Note: the PDK is modified. The flow below ran on IHP SG13G2 with a modified .lib file, in which the cells' delays, pin capacitances and power were randomly rescaled. The results are therefore not those of the original IHP SG13G2. The other PDK files (.lef, .gds, wire RC) are unchanged.

**src/rtl/rx_frame_pkg.sv**
```systemverilog
// Shared types for the receive frame buffer sequencer.
// Pixel layout and FSM states used by controller and packer.
package rx_frame_pkg;

  typedef enum logic {
    S_RECV,
    S_READ
  } state_t;

  typedef struct packed {
    logic [7:0] r;
    logic [7:0] g;
    logic [7:0] b;
  } rgb_t;

  localparam int BYTES_PER_PIXEL = 3;

endpackage

```
**src/rtl/rx_pixel_packer.sv**
```systemverilog
// Packs R,G,B bytes into one pixel strobe.
// Also watches for stalled partial frames.
module rx_pixel_packer
  import rx_frame_pkg::*;
#(
  parameter int unsigned TIMEOUT_CYCLES = 1_000_000
) (
  input  logic       clk,
  input  logic       rst_n,
  input  logic       byte_valid,
  input  logic [7:0] byte_data,
  input  logic       frame_open,
  output logic       pixel_valid,
  output rgb_t       pixel,
  output logic       timeout
);

  localparam int IDLE_W = $clog2(TIMEOUT_CYCLES + 1);
  localparam logic [1:0] LAST_SLOT = 2'(BYTES_PER_PIXEL - 1);
  localparam logic [IDLE_W-1:0] IDLE_MAX = IDLE_W'(TIMEOUT_CYCLES - 1);

  logic [1:0]        byte_cnt;
  logic [7:0]        r_q;
  logic [7:0]        g_q;
  logic [IDLE_W-1:0] idle_cnt;
  logic              counting;

  assign counting = (frame_open || byte_cnt != 2'd0) && !byte_valid;
  assign timeout = counting && (idle_cnt == IDLE_MAX);
  assign pixel_valid = byte_valid && (byte_cnt == LAST_SLOT);
  assign pixel = '{r: r_q, g: g_q, b: byte_data};

  always_ff @(posedge clk or negedge rst_n) begin
    if (!rst_n) begin
      byte_cnt <= 2'd0;
      r_q      <= 8'd0;
      g_q      <= 8'd0;
      idle_cnt <= '0;
    end else if (byte_valid) begin
      idle_cnt <= '0;
      unique case (1'b1)
        byte_cnt == 2'd0: begin
          r_q      <= byte_data;
          byte_cnt <= 2'd1;
        end
        byte_cnt == 2'd1: begin
          g_q      <= byte_data;
          byte_cnt <= 2'd2;
        end
        default: byte_cnt <= 2'd0;
      endcase
    end else if (timeout) begin
      byte_cnt <= 2'd0;
      idle_cnt <= '0;
    end else if (counting) begin
      idle_cnt <= idle_cnt + IDLE_W'(1);
    end else begin
      idle_cnt <= '0;
    end
  end

endmodule

```
**src/rtl/rx_frame_ctrl.sv**
```systemverilog
// Receive frame buffer sequencer: UART bytes into RAM,
// then the stored frame streamed out over valid/ready.
module rx_frame_ctrl
  import rx_frame_pkg::*;
#(
  parameter int RGB_WIDTH      = 24,
  parameter int IMG_WIDTH      = 80,
  parameter int IMG_HEIGHT     = 120,
  parameter int TOTAL_PIXELS   = IMG_WIDTH * IMG_HEIGHT,
  parameter int ADDR_WIDTH     = $clog2(TOTAL_PIXELS),
  parameter int TIMEOUT_CYCLES = 1_000_000
) (
  input  logic                  clk,
  input  logic                  rst_n,
  input  logic                  rx_valid,
  input  logic [7:0]            rx_data,
  output logic                  ram_we,
  output logic [RGB_WIDTH-1:0]  ram_wData,
  output logic [ADDR_WIDTH-1:0] ram_wAddr,
  output logic                  ram_frame_done,
  output logic                  ram_oe,
  output logic [ADDR_WIDTH-1:0] ram_rAddr,
  input  logic [RGB_WIDTH-1:0]  ram_imgData,
  output logic                  pix_valid,
  output logic [RGB_WIDTH-1:0]  pix_data,
  output logic                  pix_last,
  input  logic                  pix_ready,
  output logic                  rx_drop,
  output logic                  timeout_err,
  output logic                  busy
);

  localparam logic [ADDR_WIDTH-1:0] LAST = ADDR_WIDTH'(TOTAL_PIXELS - 1);

  state_t                state;
  logic [ADDR_WIDTH-1:0] pix_cnt;
  logic [ADDR_WIDTH-1:0] rd_ptr;
  logic                  rd_end;
  logic                  accept;
  logic                  pixel_valid;
  rgb_t                  pixel;
  logic                  timeout;
  logic                  frame_open;
  logic                  load;
  logic                  last_hs;

  assign accept = rx_valid && (state == S_RECV);
  assign frame_open = (state == S_RECV) && (pix_cnt != '0);

  rx_pixel_packer #(
    .TIMEOUT_CYCLES(TIMEOUT_CYCLES)
  ) u_packer (
    .clk        (clk),
    .rst_n      (rst_n),
    .byte_valid (accept),
    .byte_data  (rx_data),
    .frame_open (frame_open),
    .pixel_valid(pixel_valid),
    .pixel      (pixel),
    .timeout    (timeout)
  );

  assign ram_we = pixel_valid;
  assign ram_wData = pixel_valid ? pixel : '0;
  assign ram_wAddr = pix_cnt;
  assign ram_oe = (state == S_READ);
  assign ram_rAddr = rd_ptr;
  assign busy = (state == S_READ);

  // rd_end marks that the last address has been loaded
  assign load = !rd_end && (!pix_valid || pix_ready);
  assign last_hs = pix_valid && pix_ready && pix_last;

  always_ff @(posedge clk or negedge rst_n) begin
    if (!rst_n) begin
      state          <= S_RECV;
      pix_cnt        <= '0;
      rd_ptr         <= '0;
      rd_end         <= 1'b0;
      pix_valid      <= 1'b0;
      pix_data       <= '0;
      pix_last       <= 1'b0;
      ram_frame_done <= 1'b0;
      rx_drop        <= 1'b0;
      timeout_err    <= 1'b0;
    end else begin
      ram_frame_done <= 1'b0;
      rx_drop        <= rx_valid && (state == S_READ);
      timeout_err    <= timeout;
      unique case (state)
        S_RECV: begin
          if (pixel_valid) begin
            if (pix_cnt == LAST) begin
              pix_cnt        <= '0;
              ram_frame_done <= 1'b1;
              state          <= S_READ;
            end else begin
              pix_cnt <= pix_cnt + ADDR_WIDTH'(1);
            end
          end else if (timeout) begin
            pix_cnt <= '0;
          end
        end
        S_READ: begin
          if (last_hs) begin
            pix_valid <= 1'b0;
            pix_last  <= 1'b0;
            rd_ptr    <= '0;
            rd_end    <= 1'b0;
            state     <= S_RECV;
          end else if (load) begin
            pix_data  <= ram_imgData;
            pix_valid <= 1'b1;
            pix_last  <= (rd_ptr == LAST);
            if (rd_ptr == LAST) rd_end <= 1'b1;
            else rd_ptr <= rd_ptr + ADDR_WIDTH'(1);
          end else if (pix_valid && pix_ready) begin
            pix_valid <= 1'b0;
          end
        end
        default: state <= S_RECV;
      endcase
    end
  end

endmodule

```
**config.mk**
```make
export PLATFORM = ihp-sg13g2
export DESIGN_NAME = rx_frame_ctrl
export DESIGN_NICKNAME = d
export VERILOG_FILES = /design/src/rtl/rx_frame_pkg.sv /design/src/rtl/rx_pixel_packer.sv /design/src/rtl/rx_frame_ctrl.sv
export SDC_FILE = /design/constraint.sdc
export NUM_CORES = 1
export LEC_CHECK = 0
export ABC_AREA = 0
export BUFFER_PORTS_ARGS = -buffer_cell sg13g2_buf_2
export CAP_MARGIN = 20
export CORE_MARGIN = 24
export CORE_UTILIZATION = 50
export DETAILED_ROUTE_END_ITERATION = 8
export HOLD_SLACK_MARGIN = 0.03
export LIB_FILES = /design/modified/sg13g2_stdcell_typ_1p20V_25C.lib
export PLACE_DENSITY = 0.78
export REMOVE_ABC_BUFFERS = 1
export SYNTH_ARGS = -nofsm -noshare
export SYNTH_HDL_FRONTEND = slang
export SYNTH_SLANG_ARGS = --single-unit
```
**constraint.sdc**
```tcl
create_clock -name clk -period 5 [get_ports clk]
set_clock_uncertainty 0.15 [all_clocks]
set_input_delay 0.25 -clock clk [delete_from_list [all_inputs] [get_ports clk]]
set_output_delay 0.25 -clock clk [all_outputs]
set_load 0.01 [all_outputs]
```
**ihp-sg13g2_excerpts/config.mk**
```make
# From ihp-sg13g2/config.mk (excerpt)
# The design's config.mk overrides what is set with ?=.
export DONT_USE_CELLS += \
sg13g2_lgcp_1 \
sg13g2_sighold \
sg13g2_slgcp_1 \
sg13g2_dfrbp_2
export IO_PLACER_V ?= Metal2
export IO_PLACER_H ?= Metal3
export CORE_MARGIN ?= 17.5
export PLACE_DENSITY ?= 0.65
export MIN_ROUTING_LAYER    ?= Metal2
export MAX_ROUTING_LAYER    ?= Metal5
```
**ihp-sg13g2_excerpts/tech.lef**
```lef
# From ihp-sg13g2/lef/sg13g2_tech.lef (excerpt)
LAYER Metal1
  TYPE ROUTING ;
  DIRECTION HORIZONTAL ;
  PITCH 0.42 ;
  WIDTH 0.16 ;
END Metal1
LAYER Metal2
  TYPE ROUTING ;
  DIRECTION VERTICAL ;
  PITCH 0.48 ;
  WIDTH 0.20 ;
END Metal2
LAYER Metal3
  TYPE ROUTING ;
  DIRECTION HORIZONTAL ;
  PITCH 0.42 ;
  WIDTH 0.20 ;
END Metal3
LAYER Metal4
  TYPE ROUTING ;
  DIRECTION VERTICAL ;
  PITCH 0.48 ;
  WIDTH 0.20 ;
END Metal4
LAYER Metal5
  TYPE ROUTING ;
  DIRECTION HORIZONTAL ;
  PITCH 0.42 ;
  WIDTH 0.20 ;
END Metal5
# From ihp-sg13g2/lef/sg13g2_stdcell.lef (excerpt)
SITE CoreSite
  CLASS CORE ;
  SIZE 0.48 BY 3.78 ;
END CoreSite
```
**ihp-sg13g2_excerpts/setRC.tcl**
```tcl
# From ihp-sg13g2/setRC.tcl (excerpt)
# Resistance in kohm and capacitance in pF, per um of wire. Final timing uses extracted values instead.
set_layer_rc -layer Metal2 -resistance 2.53519E-03 -capacitance 1.69121E-04
set_layer_rc -layer Metal3 -resistance 1.54329E-03 -capacitance 1.82832E-04
set_layer_rc -layer Metal4 -resistance 6.31424E-04 -capacitance 1.66454E-04
set_layer_rc -layer Metal5 -resistance 6.84051E-04 -capacitance 8.57431E-05
set_wire_rc -signal -resistance 2.07259E-03 -capacitance 1.73072E-04
set_wire_rc -clock -resistance 2.48603E-03 -capacitance 1.44812E-04
```
**ihp-sg13g2_excerpts/modified/cells.lib**
```liberty
/* modified .lib (not the original values) */
/* Excerpt of the modified library that the flow read. It holds, for a selection of cell families,
   the type with the most instances after synthesis of the first run. Some cells of the worst setup
   path after synthesis of the first run are included. Delay tables are given for some arcs of that
   path, cut to the rows and columns near its slews and loads. Of an arc's conditions, only those
   that set its delay on the path are kept. Further tables are examples, with their first few index
   points only. Other cells, attributes and tables are omitted. */
/* /design/modified/sg13g2_stdcell_typ_1p20V_25C.lib (modified) */
library (sg13g2_stdcell_typ_1p20V_25C) {
  delay_model : table_lookup;
  capacitive_load_unit (1,pf);
  leakage_power_unit : "1pW";
  time_unit : "1ns";
  voltage_unit : "1V";
  input_threshold_pct_fall : 50;
  input_threshold_pct_rise : 50;
  nom_voltage : 1.2;
  output_threshold_pct_fall : 50;
  output_threshold_pct_rise : 50;
  slew_lower_threshold_pct_fall : 20;
  slew_lower_threshold_pct_rise : 20;
  slew_upper_threshold_pct_fall : 80;
  slew_upper_threshold_pct_rise : 80;
  power_lut_template (POWER_7x7ds1) {
    variable_1 : input_transition_time;
    variable_2 : total_output_net_capacitance;
  }
  lu_table_template (TIMING_DELAY_7x7ds1) {
    variable_1 : input_net_transition;
    variable_2 : total_output_net_capacitance;
  }
  power_lut_template (passive_POWER_7x1ds1) {
    variable_1 : input_transition_time;
  }
  cell (sg13g2_a21oi_1) {
    area : 9.072;
    cell_leakage_power : 103.029;
    pin (Y) {
      direction : "output";
      function : "!((A1*A2)+B1)";
    }
    pin (A1) {
      direction : "input";
      capacitance : 0.00301392;
    }
    pin (A2) {
      direction : "input";
      capacitance : 0.00304949;
    }
    pin (B1) {
      direction : "input";
      capacitance : 0.00287829;
    }
  }
  cell (sg13g2_a221oi_1) {
    area : 14.5152;
    pin (Y) {
      direction : "output";
      function : "!((A1*A2)+(B1*B2)+C1)";
      timing () {
        related_pin : "B2";
        timing_sense : negative_unate;
        timing_type : combinational;
        when : "(A1 * !A2 * B1 * !C1)";
        cell_rise (TIMING_DELAY_7x7ds1) {
          index_1 ("0.0186, 0.0966");
          index_2 ("0.001, 0.0234");
          values ( \
            "0.195352, 0.558558", \
            "0.248006, 0.614414" \
          );
        }
      }
    }
    pin (A1) {
      direction : "input";
      capacitance : 0.00296655;
    }
    pin (A2) {
      direction : "input";
      capacitance : 0.00300247;
    }
    pin (B1) {
      direction : "input";
      capacitance : 0.00292453;
    }
    pin (B2) {
      direction : "input";
      capacitance : 0.00302059;
    }
    pin (C1) {
      direction : "input";
      capacitance : 0.0028559;
    }
  }
  cell (sg13g2_and2_1) {
    area : 9.072;
    cell_leakage_power : 119.721;
    pin (X) {
      direction : "output";
      function : "(A*B)";
      timing () {
        related_pin : "A";
        timing_sense : positive_unate;
        timing_type : combinational;
        cell_rise (TIMING_DELAY_7x7ds1) {
          index_1 ("0.0186, 0.0966");
          index_2 ("0.001, 0.0234");
          values ( \
            "0.120661, 0.245849", \
            "0.179247, 0.306206" \
          );
        }
      }
    }
    pin (A) {
      direction : "input";
      capacitance : 0.00279682;
    }
    pin (B) {
      direction : "input";
      capacitance : 0.00278973;
    }
  }
  cell (sg13g2_buf_1) {
    area : 7.2576;
    cell_leakage_power : 125.761;
    pin (X) {
      direction : "output";
      function : "A";
      timing () {
        related_pin : "A";
        timing_sense : positive_unate;
        timing_type : combinational;
        cell_rise (TIMING_DELAY_7x7ds1) {
          index_1 ("0.0186, 0.0966");
          index_2 ("0.001, 0.0234, 0.039");
          values ( \
            "0.055168, 0.128, 0.176369", \
            "0.0921015, 0.165643, 0.214091" \
          );
        }
      }
    }
    pin (A) {
      direction : "input";
      capacitance : 0.002535;
    }
  }
  cell (sg13g2_dfrbpq_1) {
    area : 48.9888;
    cell_leakage_power : 515.621;
    pin (Q) {
      direction : "output";
      function : "IQ";
      timing () {
        related_pin : "CLK";
        timing_sense : non_unate;
        timing_type : rising_edge;
        cell_rise (TIMING_DELAY_7x7ds1) {
          index_1 ("0.0186, 0.0966");
          index_2 ("0.0234, 0.039");
          values ( \
            "0.245927, 0.294008", \
            "0.288269, 0.336479" \
          );
        }
      }
    }
    pin (CLK) {
      direction : "input";
      capacitance : 0.00252041;
      internal_power () {
        rise_power (passive_POWER_7x1ds1) {
          index_1 ("0.0186, 0.0966");
          values ( \
            "0.0138085, 0.0133256" \
          );
        }
      }
    }
    pin (D) {
      direction : "input";
      capacitance : 0.00129185;
    }
    pin (RESET_B) {
      direction : "input";
      capacitance : 0.00462886;
    }
    ff (IQ,IQN) {
      clear : "RESET_B'";
      clocked_on : "CLK";
      next_state : "D";
    }
  }
  cell (sg13g2_inv_1) {
    area : 5.4432;
    cell_leakage_power : 51.6626;
    pin (Y) {
      direction : "output";
      function : "!(A)";
      timing () {
        related_pin : "A";
        timing_sense : negative_unate;
        timing_type : combinational;
        cell_rise (TIMING_DELAY_7x7ds1) {
          index_1 ("0.0186, 0.0966, 0.174");
          index_2 ("0.001, 0.0234, 0.039");
          values ( \
            "0.0353713, 0.146023, 0.220396", \
            "0.0685134, 0.219092, 0.296428", \
            "0.08507, 0.276972, 0.363328" \
          );
        }
      }
    }
    pin (A) {
      direction : "input";
      capacitance : 0.00260938;
    }
  }
  cell (sg13g2_mux2_1) {
    area : 18.144;
    cell_leakage_power : 381.825;
    pin (X) {
      direction : "output";
      function : "(!S*A0)+(S*A1)";
      timing () {
        related_pin : "A0";
        timing_sense : positive_unate;
        timing_type : combinational;
        cell_rise (TIMING_DELAY_7x7ds1) {
          index_1 ("0.0186, 0.0966, 0.174");
          index_2 ("0.001, 0.0234, 0.039");
          values ( \
            "0.0863164, 0.163473, 0.211971", \
            "0.125117, 0.202637, 0.251241", \
            "0.151521, 0.230016, 0.278776" \
          );
        }
      }
      internal_power () {
        related_pin : "S";
        rise_power (POWER_7x7ds1) {
          index_1 ("0.0186, 0.0966, 0.174");
          index_2 ("0.001, 0.0234, 0.039");
          values ( \
            "0.0115275, 0.0120109, 0.0120458", \
            "0.0114115, 0.0118703, 0.0119445", \
            "0.0113719, 0.0117408, 0.011819" \
          );
        }
      }
    }
    pin (A0) {
      direction : "input";
      capacitance : 0.00289177;
    }
    pin (A1) {
      direction : "input";
      capacitance : 0.00299999;
    }
    pin (S) {
      direction : "input";
      capacitance : 0.00525232;
    }
  }
  cell (sg13g2_nand2_1) {
    area : 7.2576;
    cell_leakage_power : 112.931;
    pin (Y) {
      direction : "output";
      function : "!(A*B)";
    }
    pin (A) {
      direction : "input";
      capacitance : 0.00346312;
    }
    pin (B) {
      direction : "input";
      capacitance : 0.00357374;
    }
  }
  cell (sg13g2_nand2_2) {
    area : 10.8864;
    pin (Y) {
      direction : "output";
      function : "!(A*B)";
      timing () {
        related_pin : "B";
        timing_sense : negative_unate;
        timing_type : combinational;
        cell_fall (TIMING_DELAY_7x7ds1) {
          index_1 ("0.0186, 0.0966, 0.174, 0.3294");
          index_2 ("0.001, 0.0468");
          values ( \
            "0.0506451, 0.201109", \
            "0.0866068, 0.256931", \
            "0.106797, 0.304572", \
            "0.132031, 0.382787" \
          );
        }
      }
    }
    pin (A) {
      direction : "input";
      capacitance : 0.00670994;
    }
    pin (B) {
      direction : "input";
      capacitance : 0.00685576;
    }
  }
  cell (sg13g2_nor2_1) {
    area : 7.2576;
    cell_leakage_power : 83.7527;
    pin (Y) {
      direction : "output";
      function : "!(A+B)";
      timing () {
        related_pin : "B";
        timing_sense : negative_unate;
        timing_type : combinational;
        cell_fall (TIMING_DELAY_7x7ds1) {
          index_1 ("0.0186, 0.0966, 0.174");
          index_2 ("0.001, 0.0234, 0.039");
          values ( \
            "0.0239132, 0.0803773, 0.11795", \
            "0.0470842, 0.130561, 0.171338", \
            "0.0594525, 0.168031, 0.216025" \
          );
        }
      }
      internal_power () {
        related_pin : "B";
        rise_power (POWER_7x7ds1) {
          index_1 ("0.0186, 0.0966, 0.174");
          index_2 ("0.001, 0.0234, 0.039");
          values ( \
            "0.0029629, 0.00351708, 0.00352041", \
            "0.00285225, 0.00318111, 0.00322822", \
            "0.00305664, 0.00315177, 0.00317702" \
          );
        }
      }
    }
    pin (A) {
      direction : "input";
      capacitance : 0.00352719;
    }
    pin (B) {
      direction : "input";
      capacitance : 0.00338611;
    }
  }
  cell (sg13g2_o21ai_1) {
    area : 9.072;
    cell_leakage_power : 216.554;
    pin (Y) {
      direction : "output";
      function : "!((A1+A2)*B1)";
      timing () {
        related_pin : "B1";
        timing_sense : negative_unate;
        timing_type : combinational;
        when : "(!A1 * A2)";
        cell_fall (TIMING_DELAY_7x7ds1) {
          index_1 ("0.3294, 0.6408");
          index_2 ("0.001, 0.0234");
          values ( \
            "0.120836, 0.396115", \
            "0.149614, 0.514726" \
          );
        }
      }
    }
    pin (A1) {
      direction : "input";
      capacitance : 0.00397843;
    }
    pin (A2) {
      direction : "input";
      capacitance : 0.00394191;
    }
    pin (B1) {
      direction : "input";
      capacitance : 0.00378736;
    }
  }
  cell (sg13g2_or2_1) {
    area : 9.072;
    cell_leakage_power : 171.194;
    pin (X) {
      direction : "output";
      function : "(A+B)";
      timing () {
        related_pin : "A";
        timing_sense : positive_unate;
        timing_type : combinational;
        cell_rise (TIMING_DELAY_7x7ds1) {
          index_1 ("0.0186, 0.0966");
          index_2 ("0.001, 0.0234, 0.039");
          values ( \
            "0.0586214, 0.127235, 0.172405", \
            "0.0972716, 0.166429, 0.211655" \
          );
        }
      }
    }
    pin (A) {
      direction : "input";
      capacitance : 0.00239469;
    }
    pin (B) {
      direction : "input";
      capacitance : 0.00222821;
    }
  }
  cell (sg13g2_xnor2_1) {
    area : 14.5152;
    cell_leakage_power : 212.296;
    pin (Y) {
      direction : "output";
      function : "!(A^B)";
      timing () {
        related_pin : "B";
        timing_sense : positive_unate;
        timing_type : combinational;
        when : "A";
        cell_rise (TIMING_DELAY_7x7ds1) {
          index_1 ("0.174, 0.3294");
          index_2 ("0.001, 0.0234");
          values ( \
            "0.22754, 0.35699", \
            "0.283928, 0.418048" \
          );
        }
      }
    }
    pin (A) {
      direction : "input";
      capacitance : 0.00663371;
    }
    pin (B) {
      direction : "input";
      capacitance : 0.00600421;
    }
  }
}
```
(results with the modified .lib)
### The excerpt's cells in the synthesized netlist of the first run

Cells by type
* dfrbpq_1: count 97, area of all instances 4751.9 um^2
* nor2_1: count 42, area of all instances 304.8 um^2
* mux2_1: count 40, area of all instances 725.8 um^2
* and2_1: count 31, area of all instances 281.2 um^2
* nand2_1: count 28, area of all instances 203.2 um^2
* a21oi_1: count 23, area of all instances 208.7 um^2
* inv_1: count 22, area of all instances 119.8 um^2
* buf_1: count 21, area of all instances 152.4 um^2
* xnor2_1: count 19, area of all instances 275.8 um^2
* o21ai_1: count 9, area of all instances 81.6 um^2
* or2_1: count 8, area of all instances 72.6 um^2
* a221oi_1: count 1, area of all instances 14.5 um^2
* nand2_2: count 1, area of all instances 10.9 um^2
* types not in the excerpt (20): count 102, area of all instances 1146.5 um^2
* all cells: count 444, area of all instances 8349.7 um^2

### Worst setup path after synthesis of the first run, arc by arc

OpenSTA, ideal clock, no wires.

* path kind: flip-flop to flip-flop
* launch clock arrival: 0.0000 ns

Arcs
* dfrbpq_1: pins CLK->Q, edges rise->rise, input transition 0.0000 ns, fanout 5, load 0.0288 pF, cell delay 0.2525 ns, arrival at the output 0.2525 ns
* nand2_2: pins B->Y, edges rise->fall, input transition 0.1385 ns, fanout 3, load 0.0089 pF, cell delay 0.1295 ns, arrival at the output 0.3820 ns
* a221oi_1: pins B2->Y, edges fall->rise, input transition 0.0897 ns, fanout 4, load 0.0152 pF, cell delay 0.4756 ns, arrival at the output 0.8576 ns
* o21ai_1: pins B1->Y, edges rise->fall, input transition 0.4685 ns, fanout 6, load 0.0184 pF, cell delay 0.3794 ns, arrival at the output 1.2369 ns
* a21oi_1: pins A2->Y, edges fall->rise, input transition 0.3104 ns, fanout 1, load 0.0060 pF, cell delay 0.2876 ns, arrival at the output 1.5245 ns
* xnor2_1: pins B->Y, edges rise->rise, input transition 0.1960 ns, fanout 1, load 0.0035 pF, cell delay 0.2499 ns, arrival at the output 1.7744 ns
* nor2_1: pins B->Y, edges rise->fall, input transition 0.1647 ns, fanout 1, load 0.0013 pF, cell delay 0.0594 ns, arrival at the output 1.8338 ns

* data arrival time: 1.8338 ns
* required time: 4.7047 ns
* setup slack: 2.8709 ns

(results with the modified .lib)
==> results of run 1 <==
-- cell families (layout without fill, tap and decap cells) --
kind of cell | Yosys count | count (layout) | share of synthesized area
simple gates | 190 | 190 | 0.2073
flops | 97 | 97 | 0.5691
xor+xnor | 31 | 31 | 0.05389
buf+inv | 46 | 242 | 0.03629
compound gates | 40 | 40 | 0.04648
mux | 40 | 40 | 0.08692
-- synth_stat cells, types with 5 or more instances --
cell type / instances
buf_1: 21
nor2_1: 42
nand2b_1: 6
mux2_1: 40
nand3_1: 19
nand2_1: 28
and4_1: 6
dfrbpq_1: 97
xor2_1: 12
or2_1: 8
and2_1: 31
xnor2_1: 19
nand4_1: 11
o21ai_1: 9
nor3_1: 7
a21oi_1: 23
inv_1: 22
nor4_1: 9
and3_1: 5
-- metrics by stage --
step / setup slack (ps) / power (W)
finish: 2297 / 0.002559
global route: 2081 / 0.002639
CTS: 2285 / 0.002569
detailed placement: 2534 / 0.001840
global placement: 2558 / 0.001832
floorplan: 2021 / 0.001690
-- state kept, by name, indices dropped and copies added, names as in the netlist, 2 cells and up --
signal,flops
pix_data,24
ram_rAddr,14
ram_wAddr,14
u_packer.byte_cnt,2
u_packer.g_q,8
u_packer.idle_cnt,20
u_packer.r_q,8
-- routing by layer --
layer,wire length [um],GRT usage
Metal2,10220,0.2141
Metal3,6816,0.1040
Metal4,355,0
Metal5,0,0
-- cell type report --
| class | count | area (um^2) |
|---|---|---|
| Clock buffer | 17 | 391.9 |
| Clock inverter | 15 | 81.65 |
| Fill cell | 772 | 5577 |
| Inverter | 23 | 127.0 |
| Multi-Input combinational cell | 301 | 3295 |
| Sequential cell | 97 | 4752 |
| Timing Repair Buffer | 187 | 1882 |
-- path summary, 6_finish.rpt --
check                           endpoint  slack (ps)  cells past startpoint
setup / recovery            ram_wData[0]        2300                      9
setup reg to reg            ram_rAddr[5]        2520                      6
hold reg to reg             pix_data[21]         210                      1
min in group asynchronous  ram_rAddr[12]         390                      2
max in group asynchronous    timeout_err        3240                      6
hold / removal                      busy         110                      3
-- repair_timing --
action | in CTS | in global routing
setup buffers | 0 | 0
hold buffers | 34 | 0
setup endpoints to repair | 0 | 0
endpoints found under the hold margin | 44 | 0
-- where the power goes --
| part | internal [W] | switching (W) |
|---|---|---|
| logic | 0.000207 | 0.000116 |
| registers | 0.00148 | 0.0000530 |
| clock network | 0.000510 | 0.000195 |
-- worst reg2reg max path, stage delays in order (launching register included) --
cell	delay [ps]
dfrbpq_1	270
nand2_2	130
a221oi_1	530
o21ai_1	540
a21oi_1	370
xnor2_1	280
nor2_1	70
==> reports/metrics.cfg, run 1 <==
[place]
io_buffer_count=119
globalplace.congestion=0.5684
detailed_place.area_um2=9500
final_hpwl_from_detailed_placement_mm=12.80
placed_cells_incl_taps=574

[status]
run_status=finished with violations
failed_checks=fanout limit

[timing]
drv_fanout=1
timing_hold_violations_final=0
fin_crit_sh=0.5405
timing.setup.tns_ps=0
period_needed_ps=2703
final-setup-viol-count=0
hold_ws_ps=111.7
worst-slew-pin-transition_ps=540.0
max_freq_mhz=370.0
unrepaired_setup_endpoints_after_global_routing=no
final_max_slew_viol_count=0
relSlewSlack=0.7846

[final_layout]
diodes=0
post_route_cells_drive_above_1_share=0.2219
commonest_non_fill_non_tap_cells_in_the_layout=buf_2, dfrbpq_1, nor2_1
postLayoutCoreUtil=0.6537
syn_to_final_growth_pct=26.10
layoutNonFillerInstCount=640
final_area_um2=10530
layout_commonest_cell=buf_2
nNetsFinal=663

[synth]
syn-cell-area_um2=8350
yosys-top-cells-area=dfrbpq_1, mux2_1, nor2_1
yosysSeqAreaShare=0.5691
syn-instance-count=444
synth_area_per_cell_um2=18.81
number_of_register_bits_inferred_by_synthesis=97
yosys_warnings=1
synth-main-ff-cell=dfrbpq_1
synth_cell_type_count=33
synth.top_cell.area_share=0.5691
yosys.area.top_type=dfrbpq_1

[worst_setup_path]
critPathRequiredTime_ps=4600
cp_top_family=buffers and inverters
path_cells=dlygate4sd3_1 > buf_2 > nor2b_1 > nand3b_1 > inv_2 > buf_1 > buf_1 > and2_1 > buf_2
critPathSlowestCell=nand3b_1
timing.critical_path.arrival_ps=2300
worstPathMaxFanout=8
worstSetupEndpointType=output pin
criticalPathCategory=input pin to output pin
timing.critical_path.slowest_cell_delay_ps=400
launching_instance_or_port_of_the_critical_path=rx_valid
worst_r2r_start=pix_last
cp.buffers_inverters=6
crit_path_start_kind=input pin

[route]
route.detailed.vias_per_inst=5.870
detailedRoute.firstIterationViolations=212
route.antenna.remaining_nets=0
num_vias=3757
route.detailed.drc=0
detailedRoute.firstPassIterationCount=4
routed_wire_length_per_instance_um=27.18
wl_mm=17.39

[flow_run]
max-cap-violations=0

[global_route]
grt_remaining_overflow=0
first_global_vias=3901
antenna_found_initial=0
global_route.usage.total=0.07635
pin_count_of_the_biggest_net_entering_global_routing=17
grt_pass1_wl_mm=27.16

[cts]
ctsLongestPathBuffers=2
clkLatencyLatePin_ps=400
cts_resized=0
ctsRootBufferMaster=buf_4
cts_htree_levels=4
cts_tree=done
numCtsBuffers=17
clkSlewWorstSetupHoldPaths_ps=40
cts.sink_count=97

[min_path]
worstHoldStart=pix_ready
holdCritPathClass=input pin to flip-flop

[pwr]
cellLeakagePower_nw=464.4
ir_worst_vdd_mv=2.489
power_density_nw_per_um2=243.0

[die]
floorplan.initialDensity=0.5184
io_pins=120
placement_rows=33
tapCellCount=0
core_region_area_um2=16110
fp.dieH_um=177.2
design.die.area_um2=31410
die-width_um=177.2

(Power assumes the default switching activity.)
==> run 2: changes to the inputs <==
==> constraint.sdc (replaced) <==
create_clock -name clk -period 2.8 [get_ports clk]
set_clock_uncertainty 0.15 [all_clocks]
set_input_delay 0.14 -clock clk [delete_from_list [all_inputs] [get_ports clk]]
set_output_delay 0.14 -clock clk [all_outputs]
set_load 0.01 [all_outputs]
(results with the modified .lib)
==> run 2 against run 1 <==
Net effect: power up 79%; core utilization up 0.28 points; via count up 0.72%; clock-buffer cell count unchanged; setup slack worse by 2000 ps; final cell count up 0.78%; largest cell class unchanged; register-to-register slack worse by 2200 ps; critical endpoint is now ram_rAddr[11]; non-clock buffer count up 5; the flow still finishes with violations (fanout limit); combinational power up 80%; sequential share of layout area down 0.19 points; final area up 0.43%; die area unchanged.
==> reports/metrics.cfg, run 2 (same netlist as run 1, synthesis figures left out) <==
[status]
run_status=finished with violations
failed_checks=fanout limit

[cts]
cts_htree_levels=4  ; unchanged
cts_resized=0  ; unchanged
cts.sink_count=97  ; unchanged
ctsLongestPathBuffers=2  ; unchanged
numCtsBuffers=17  ; unchanged
clkSlewWorstSetupHoldPaths_ps=40  ; about the same
clkLatencyLatePin_ps=390  ; about the same
cts_setup_buffers=0  ; unchanged
ctsRootBufferMaster=buf_4
cts_tree=done
postCtsHoldBufs=35  ; +2.9%

[final_layout]
syn_to_final_growth_pct=26.64
largest_reg_flops=24  ; unchanged
layoutNonFillerInstCount=645  ; +0.78%
nNetsFinal=668  ; +0.75%
commonest_non_fill_non_tap_cells_in_the_layout=buf_2, dfrbpq_1, nor2_1
largest_registers=pix_data: 24 flops, u_packer.idle_cnt: 20 flops
postLayoutCoreUtil=0.6565  ; +0.002816
post_route_cells_drive_above_1_share=0.2202  ; -0.001720
diodes=0  ; unchanged
layout_commonest_cell=buf_2
final_area_um2=10570  ; +0.43%
regMostFlops=pix_data
final.fill_count=720  ; -6.7%

[worst_setup_path]
timing.critical_path.arrival_ps=2600  ; +300 ps
criticalPathCategory=flip-flop to flip-flop
worstRegToRegCells=6  ; unchanged
worstPathMaxFanout=7  ; -1
endpoint_of_the_most_critical_setup_path=ram_rAddr[11]
r2r-end=ram_rAddr[11]
ff2ff_setup_slack_ps=310  ; -2210 ps
launching_instance_or_port_of_the_critical_path=pix_last
worstSetupEndpointType=flip-flop
critPathRequiredTime_ps=2910  ; -1690 ps
crit_path_start_kind=flip-flop
worst_r2r_start=pix_last

[route]
num_vias=3784  ; +0.72%
routed_wire_length_per_instance_um=26.73  ; -1.6%
detailedRoute.firstIterationViolations=265  ; +25%
detailedRoute.firstPassIterationCount=4  ; unchanged
route.antenna.remaining_nets=0  ; unchanged
route.detailed.drc=0  ; unchanged
route.detailed.vias_per_inst=5.867  ; about the same
wl_mm=17.24  ; -0.87%

[die]
tapCellCount=0  ; unchanged
placement_rows=33  ; unchanged
fp.dieH_um=177.2  ; unchanged
floorplan.initialDensity=0.5184  ; unchanged
io_pins=120  ; unchanged
core_region_area_um2=16110  ; unchanged
die-width_um=177.2  ; unchanged
design.die.area_um2=31410  ; unchanged

[pwr]
cell_internal_pwr_w=0.003920  ; +79%
comb_power_frac=0.127  ; about the same
finalPower_w=0.004572  ; +79%
power.net_switching_w=0.0006514  ; +79%
seq_power_share=0.599  ; about the same
sw_frac_of_total=0.1425  ; +0.0002364
power_density_nw_per_um2=432.3  ; +78%
ir_worst_vdd_mv=5.246  ; +110%
cellLeakagePower_nw=472.3  ; +1.7%
power_share_of_the_clock_group=0.274  ; about the same

[timing]
timing_hold_violations_final=0  ; unchanged
relSlewSlack=0.7607  ; -0.02393
final_max_slew_viol_count=0  ; unchanged
finalWorstSetupSlack_ps=308.8  ; -1989 ps
max_freq_mhz=401.4
unrepaired_setup_endpoints_after_global_routing=no
period_needed_ps=2491
final-setup-viol-count=0  ; unchanged
drv_fanout=1  ; unchanged
fin_crit_sh=0.8897
worst-slew-pin-transition_ps=600.0  ; +60.00 ps

[place]
io_buffer_count=119  ; unchanged
final_hpwl_from_detailed_placement_mm=13.11  ; +2.4%
placed_cells_incl_taps=578  ; +0.70%
pre_cts_ws_ps=385.5  ; -2148 ps
detailed_place.area_um2=9529  ; +0.31%
globalplace.congestion=0.5772  ; +1.5%

[global_route]
pin_count_of_the_biggest_net_entering_global_routing=17  ; unchanged
global_route.usage.total=0.07518  ; -0.001168
first_global_vias=3879  ; -0.56%
grt_remaining_overflow=0  ; unchanged
antenna_found_initial=0  ; unchanged
grt_pass1_wl_mm=26.92  ; -0.88%

[flow_run]
max-cap-violations=0  ; unchanged

[min_path]
holdCritPathClass=flip-flop to flip-flop

[run 2: cell types whose count changed in the layout (fill, tap and decap cells not counted)]
| cell | previous run | this run |
|---|---|---|
| buf_1 | 34 | 38 |
| dlygate4sd3_1 | 34 | 35 |
[run 2: stage by stage]
stage	setup TNS, ps	hold WS [ps]
6_report	0	207.5
2_1_floorplan	-554.2	97.68
5_1_grt	0	185.4
4_1_cts	0	204.8
3_5_place_dp	0	197.6
3_3_place_gp	0	192.2
[run 2: layer usage]
metal   global-route usage  routed length [um]
Metal2              0.2017                9890
Metal3              0.1089                6957
Metal4           0.0007203                 393
Metal5                   0                   0
[run 2: power groups by stage]
| stage | Sequential [W] | Combinational, W | Clock, W |
|---|---|---|---|
| after floorplan | 0.00275 | 0.000265 | 0 |
| after global placement | 0.00276 | 0.000511 | 0 |
| after detailed placement | 0.00277 | 0.000524 | 0 |
| after CTS | 0.00274 | 0.000586 | 0.00127 |
| after global routing | 0.00275 | 0.000626 | 0.00133 |
| final | 0.00274 | 0.000582 | 0.00125 |
[run 2: how the worst min path moves through the flow]
stage                          from              endpoint  slack (ps)  cells after the start
5_1_grt              ram_imgData[7]           pix_data[7]         190                      3
3_5_place_dp           pix_data[15]          pix_data[15]         200                      1
2_1_floorplan                 rst_n                  busy         100                      0
6_report                pix_data[7]           pix_data[7]         210                      1
3_3_place_gp   u_packer.idle_cnt[0]  u_packer.idle_cnt[0]         190                      1
4_1_cts              ram_imgData[6]           pix_data[6]         200                      3
[run 2: critical path, cell delays in order (launching register included)]
cell,delay (ps)
dfrbpq_1,280
nand2_2,150
a221oi_1,600
a21oi_2,520
nor4_1,310
xnor2_1,280
nor2_1,70
[run 2: cell type report]
type / instances / area (um^2) / area share
repair buffers: 192 / 1927 / 0.1822
clock inverters: 15 / 81.65 / 0.007721
clock buffers: 17 / 391.9 / 0.03706
inverters: 23 / 127.0 / 0.01201
flip-flops and latches: 97 / 4752 / 0.4494
multi-input cells: 301 / 3295 / 0.3116
==> run 3: changes to the inputs <==
--- a/config.mk
+++ b/config.mk
@@ -11,6 +11,7 @@
 export CORE_MARGIN = 24
 export CORE_UTILIZATION = 50
 export DETAILED_ROUTE_END_ITERATION = 8
+export GPL_TIMING_DRIVEN = 0
 export HOLD_SLACK_MARGIN = 0.03
 export LIB_FILES = /design/modified/sg13g2_stdcell_typ_1p20V_25C.lib
 export PLACE_DENSITY = 0.78
(results with the modified .lib)
==> run 3 against run 2 <==
Net effect: the flow still finishes with violations (fanout limit); routed wire length rose by 4.5%; critical path depth up 4; fmax decreased by 3.1%; combinational power is 2% higher; clock power is essentially flat; final cell count is 0.47% higher; sequential share of layout area decreased by 0.21 points; first-iteration DRC count grew 6.0%; clock-buffer cell count is the same; via count is 1.2% higher; die area unchanged; power up 0.31%; highest routed layer unchanged.
==> reports/metrics.cfg, run 3 (same netlist as run 1, synthesis figures left out) <==
[final_layout]
final_area_um2=10620  ; +0.46%
postLayoutCoreUtil=0.6596  ; +0.003042
largest_registers=pix_data: 24 flops, u_packer.idle_cnt: 20 flops
syn_to_final_growth_pct=27.23
nNetsFinal=671  ; +0.45%
regMostFlops=pix_data
diodes=0  ; unchanged
layout_commonest_cell=buf_2
final.fill_count=750  ; +4.2%
largest_reg_flops=24  ; unchanged
commonest_non_fill_non_tap_cells_in_the_layout=buf_2, dfrbpq_1, nor2_1
post_route_cells_drive_above_1_share=0.2299  ; +0.009783

[global_route]
grt_pass1_wl_mm=27.55  ; +2.3%
grt_remaining_overflow=0  ; unchanged
first_global_vias=3922  ; +1.1%
pin_count_of_the_biggest_net_entering_global_routing=17  ; unchanged
global_route.usage.total=0.07799  ; +0.002809
antenna_found_initial=0  ; unchanged

[place]
globalplace.congestion=0.5760  ; -0.21%
detailed_place.area_um2=9522  ; about the same
pre_cts_ws_ps=-263.1  ; -648.6 ps
final_hpwl_from_detailed_placement_mm=13.33  ; +1.6%
io_buffer_count=119  ; unchanged

[worst_setup_path]
cp.buffers_inverters=7  ; +7
launching_instance_or_port_of_the_critical_path=busy
path_cells=buf_1 > buf_2 > nor2b_1 > nand3b_1 > buf_4 > inv_4 > buf_2 > buf_1 > and2_1 > buf_2
worst_r2r_start=busy
critPathRequiredTime_ps=2510  ; -400 ps
criticalPathCategory=flip-flop to output pin
worstSetupEndpointType=output pin
crit_path_start_kind=flip-flop
path_common_cell=buf_2
timing.critical_path.slowest_cell_delay_ps=230  ; -370 ps
worstPathMaxFanout=8  ; +1
cp_top_family=buffers and inverters
critPathSlowestCell=dfrbpq_1
timing.critical_path.arrival_ps=2280  ; -320 ps

[timing]
finalWorstSetupSlack_ps=228.6  ; -80.24 ps
timing_hold_violations_final=0  ; unchanged
worst-slew-pin-transition_ps=624.9  ; +24.86 ps
final-setup-viol-count=0  ; unchanged
fin_crit_sh=0.9184  ; +0.02866
final_max_slew_viol_count=0  ; unchanged
max_freq_mhz=388.9  ; -3.1%
unrepaired_setup_endpoints_after_global_routing=no
relSlewSlack=0.7508  ; -0.009915
drv_fanout=1  ; unchanged
period_needed_ps=2571  ; +80.24 ps

[die]
die-width_um=177.2  ; unchanged
design.die.area_um2=31410  ; unchanged
fp.dieH_um=177.2  ; unchanged
floorplan.initialDensity=0.5184  ; unchanged
core_region_area_um2=16110  ; unchanged
io_pins=120  ; unchanged
tapCellCount=0  ; unchanged
placement_rows=33  ; unchanged

[route]
route.detailed.vias_per_inst=5.909  ; +0.72%
route.detailed.drc=0  ; unchanged
route.metal4.wl_um=380  ; -3.3%
detailedRoute.firstIterationViolations=281  ; +6.0%
route.antenna.remaining_nets=0  ; unchanged
num_vias=3829  ; +1.2%
drt-metal2-wl_mm=10.50  ; +6.2%
route.metal3.wl_mm=7.137  ; +2.6%
detailedRoute.firstPassIterationCount=4  ; unchanged
wl_mm=18.02  ; +4.5%
routed_wire_length_per_instance_um=27.81  ; +4.0%

[pwr]
sw_frac_of_total=0.1436  ; +0.001062
finalPower_w=0.004586  ; +0.31%
comb_power_frac=0.129  ; +0.002
ir_worst_vdd_mv=5.534  ; +5.5%
cellLeakagePower_nw=463.2  ; -1.9%
seq_power_share=0.596  ; -0.003
power_density_nw_per_um2=431.7  ; -0.16%
power.net_switching_w=0.0006583  ; +1.1%
power_share_of_the_clock_group=0.274  ; about the same
cell_internal_pwr_w=0.003927  ; +0.18%

[cts]
numCtsBuffers=17  ; unchanged
cts_tree=done
ctsRootBufferMaster=buf_4
cts.sink_count=97  ; unchanged
cts_htree_levels=4  ; unchanged
clkLatencyLatePin_ps=400  ; about the same
ctsLongestPathBuffers=2  ; unchanged
clkSlewWorstSetupHoldPaths_ps=40  ; about the same

[status]
run_status=finished with violations
failed_checks=fanout limit

[min_path]
worstHoldStart=pix_data[18]
holdCritPathClass=flip-flop to flip-flop

[flow_run]
max-cap-violations=0  ; unchanged

[run 3: cell count changes in the layout (fill, tap and decap cells not counted), sizes merged]
cell / previous run / this run
buf: 174 / 177
[run 3: worst paths after layout]
path / endpoint / slack, ps / cells after the start
worst max register to register: ram_wAddr[7] / 280 / 10
worst max-delay path: ram_wData[2] / 230 / 10
worst min register to register: pix_data[18] / 210 / 1
worst min-delay path: pix_data[18] / 210 / 1
min in group asynchronous: pix_data[5] / 420 / 3
max in group asynchronous: u_packer.idle_cnt[12] / 1190 / 6
[run 3: area by class of cell]
cell class,instances,area (um^2),share of cell area
Clock buffer,17,391.9,0.03689
Clock inverter,15,81.65,0.007686
Inverter,23,130.6,0.01230
Multi-Input combinational cell,301,3297,0.3103
Sequential cell,97,4752,0.4473
Timing Repair Buffer,195,1970,0.1855
[run 3: power by group through the flow]
stage | registers (W) | clock network, W | logic, W
2_1_floorplan | 0.00275 | 0 | 0.000265
3_3_place_gp | 0.00277 | 0 | 0.000479
3_5_place_dp | 0.00276 | 0 | 0.000532
4_1_cts | 0.00273 | 0.00128 | 0.000593
5_1_grt | 0.00275 | 0.00133 | 0.000635
6_report | 0.00273 | 0.00126 | 0.000593
[run 3: what timing repair did]
action                                  4_1_cts  5_1_grt
cloned                                        0        0
endpoints found under the setup margin       29       30
setup buffers                                 1        4
gates resized for setup                       4        3
endpoints found under the hold margin        51        0
pin swaps                                     2        2
hold buffers                                 35        0
[run 3: stage by stage]
stage / instances / setup TNS [ps] / hold WS (ps)
6_report: 648 / 0 / 207.8
5_1_grt: 648 / 0 / 189.8
4_1_cts: 645 / 0 / 197.3
3_5_place_dp: 577 / -796.9 / 195.9
3_3_place_gp: 540 / -17410 / 194.5
2_1_floorplan: 421 / -554.2 / 97.68
[run 3: per-layer routing]
metal | part of all wire | track usage | vias up
Metal1 | - | - | 1971
Metal2 | 0.58 | 0.2204 | 1784
Metal3 | 0.40 | 0.1049 | 74
Metal4 | 0.021 | 0 | 0
Metal5 | 0 | 0 | -
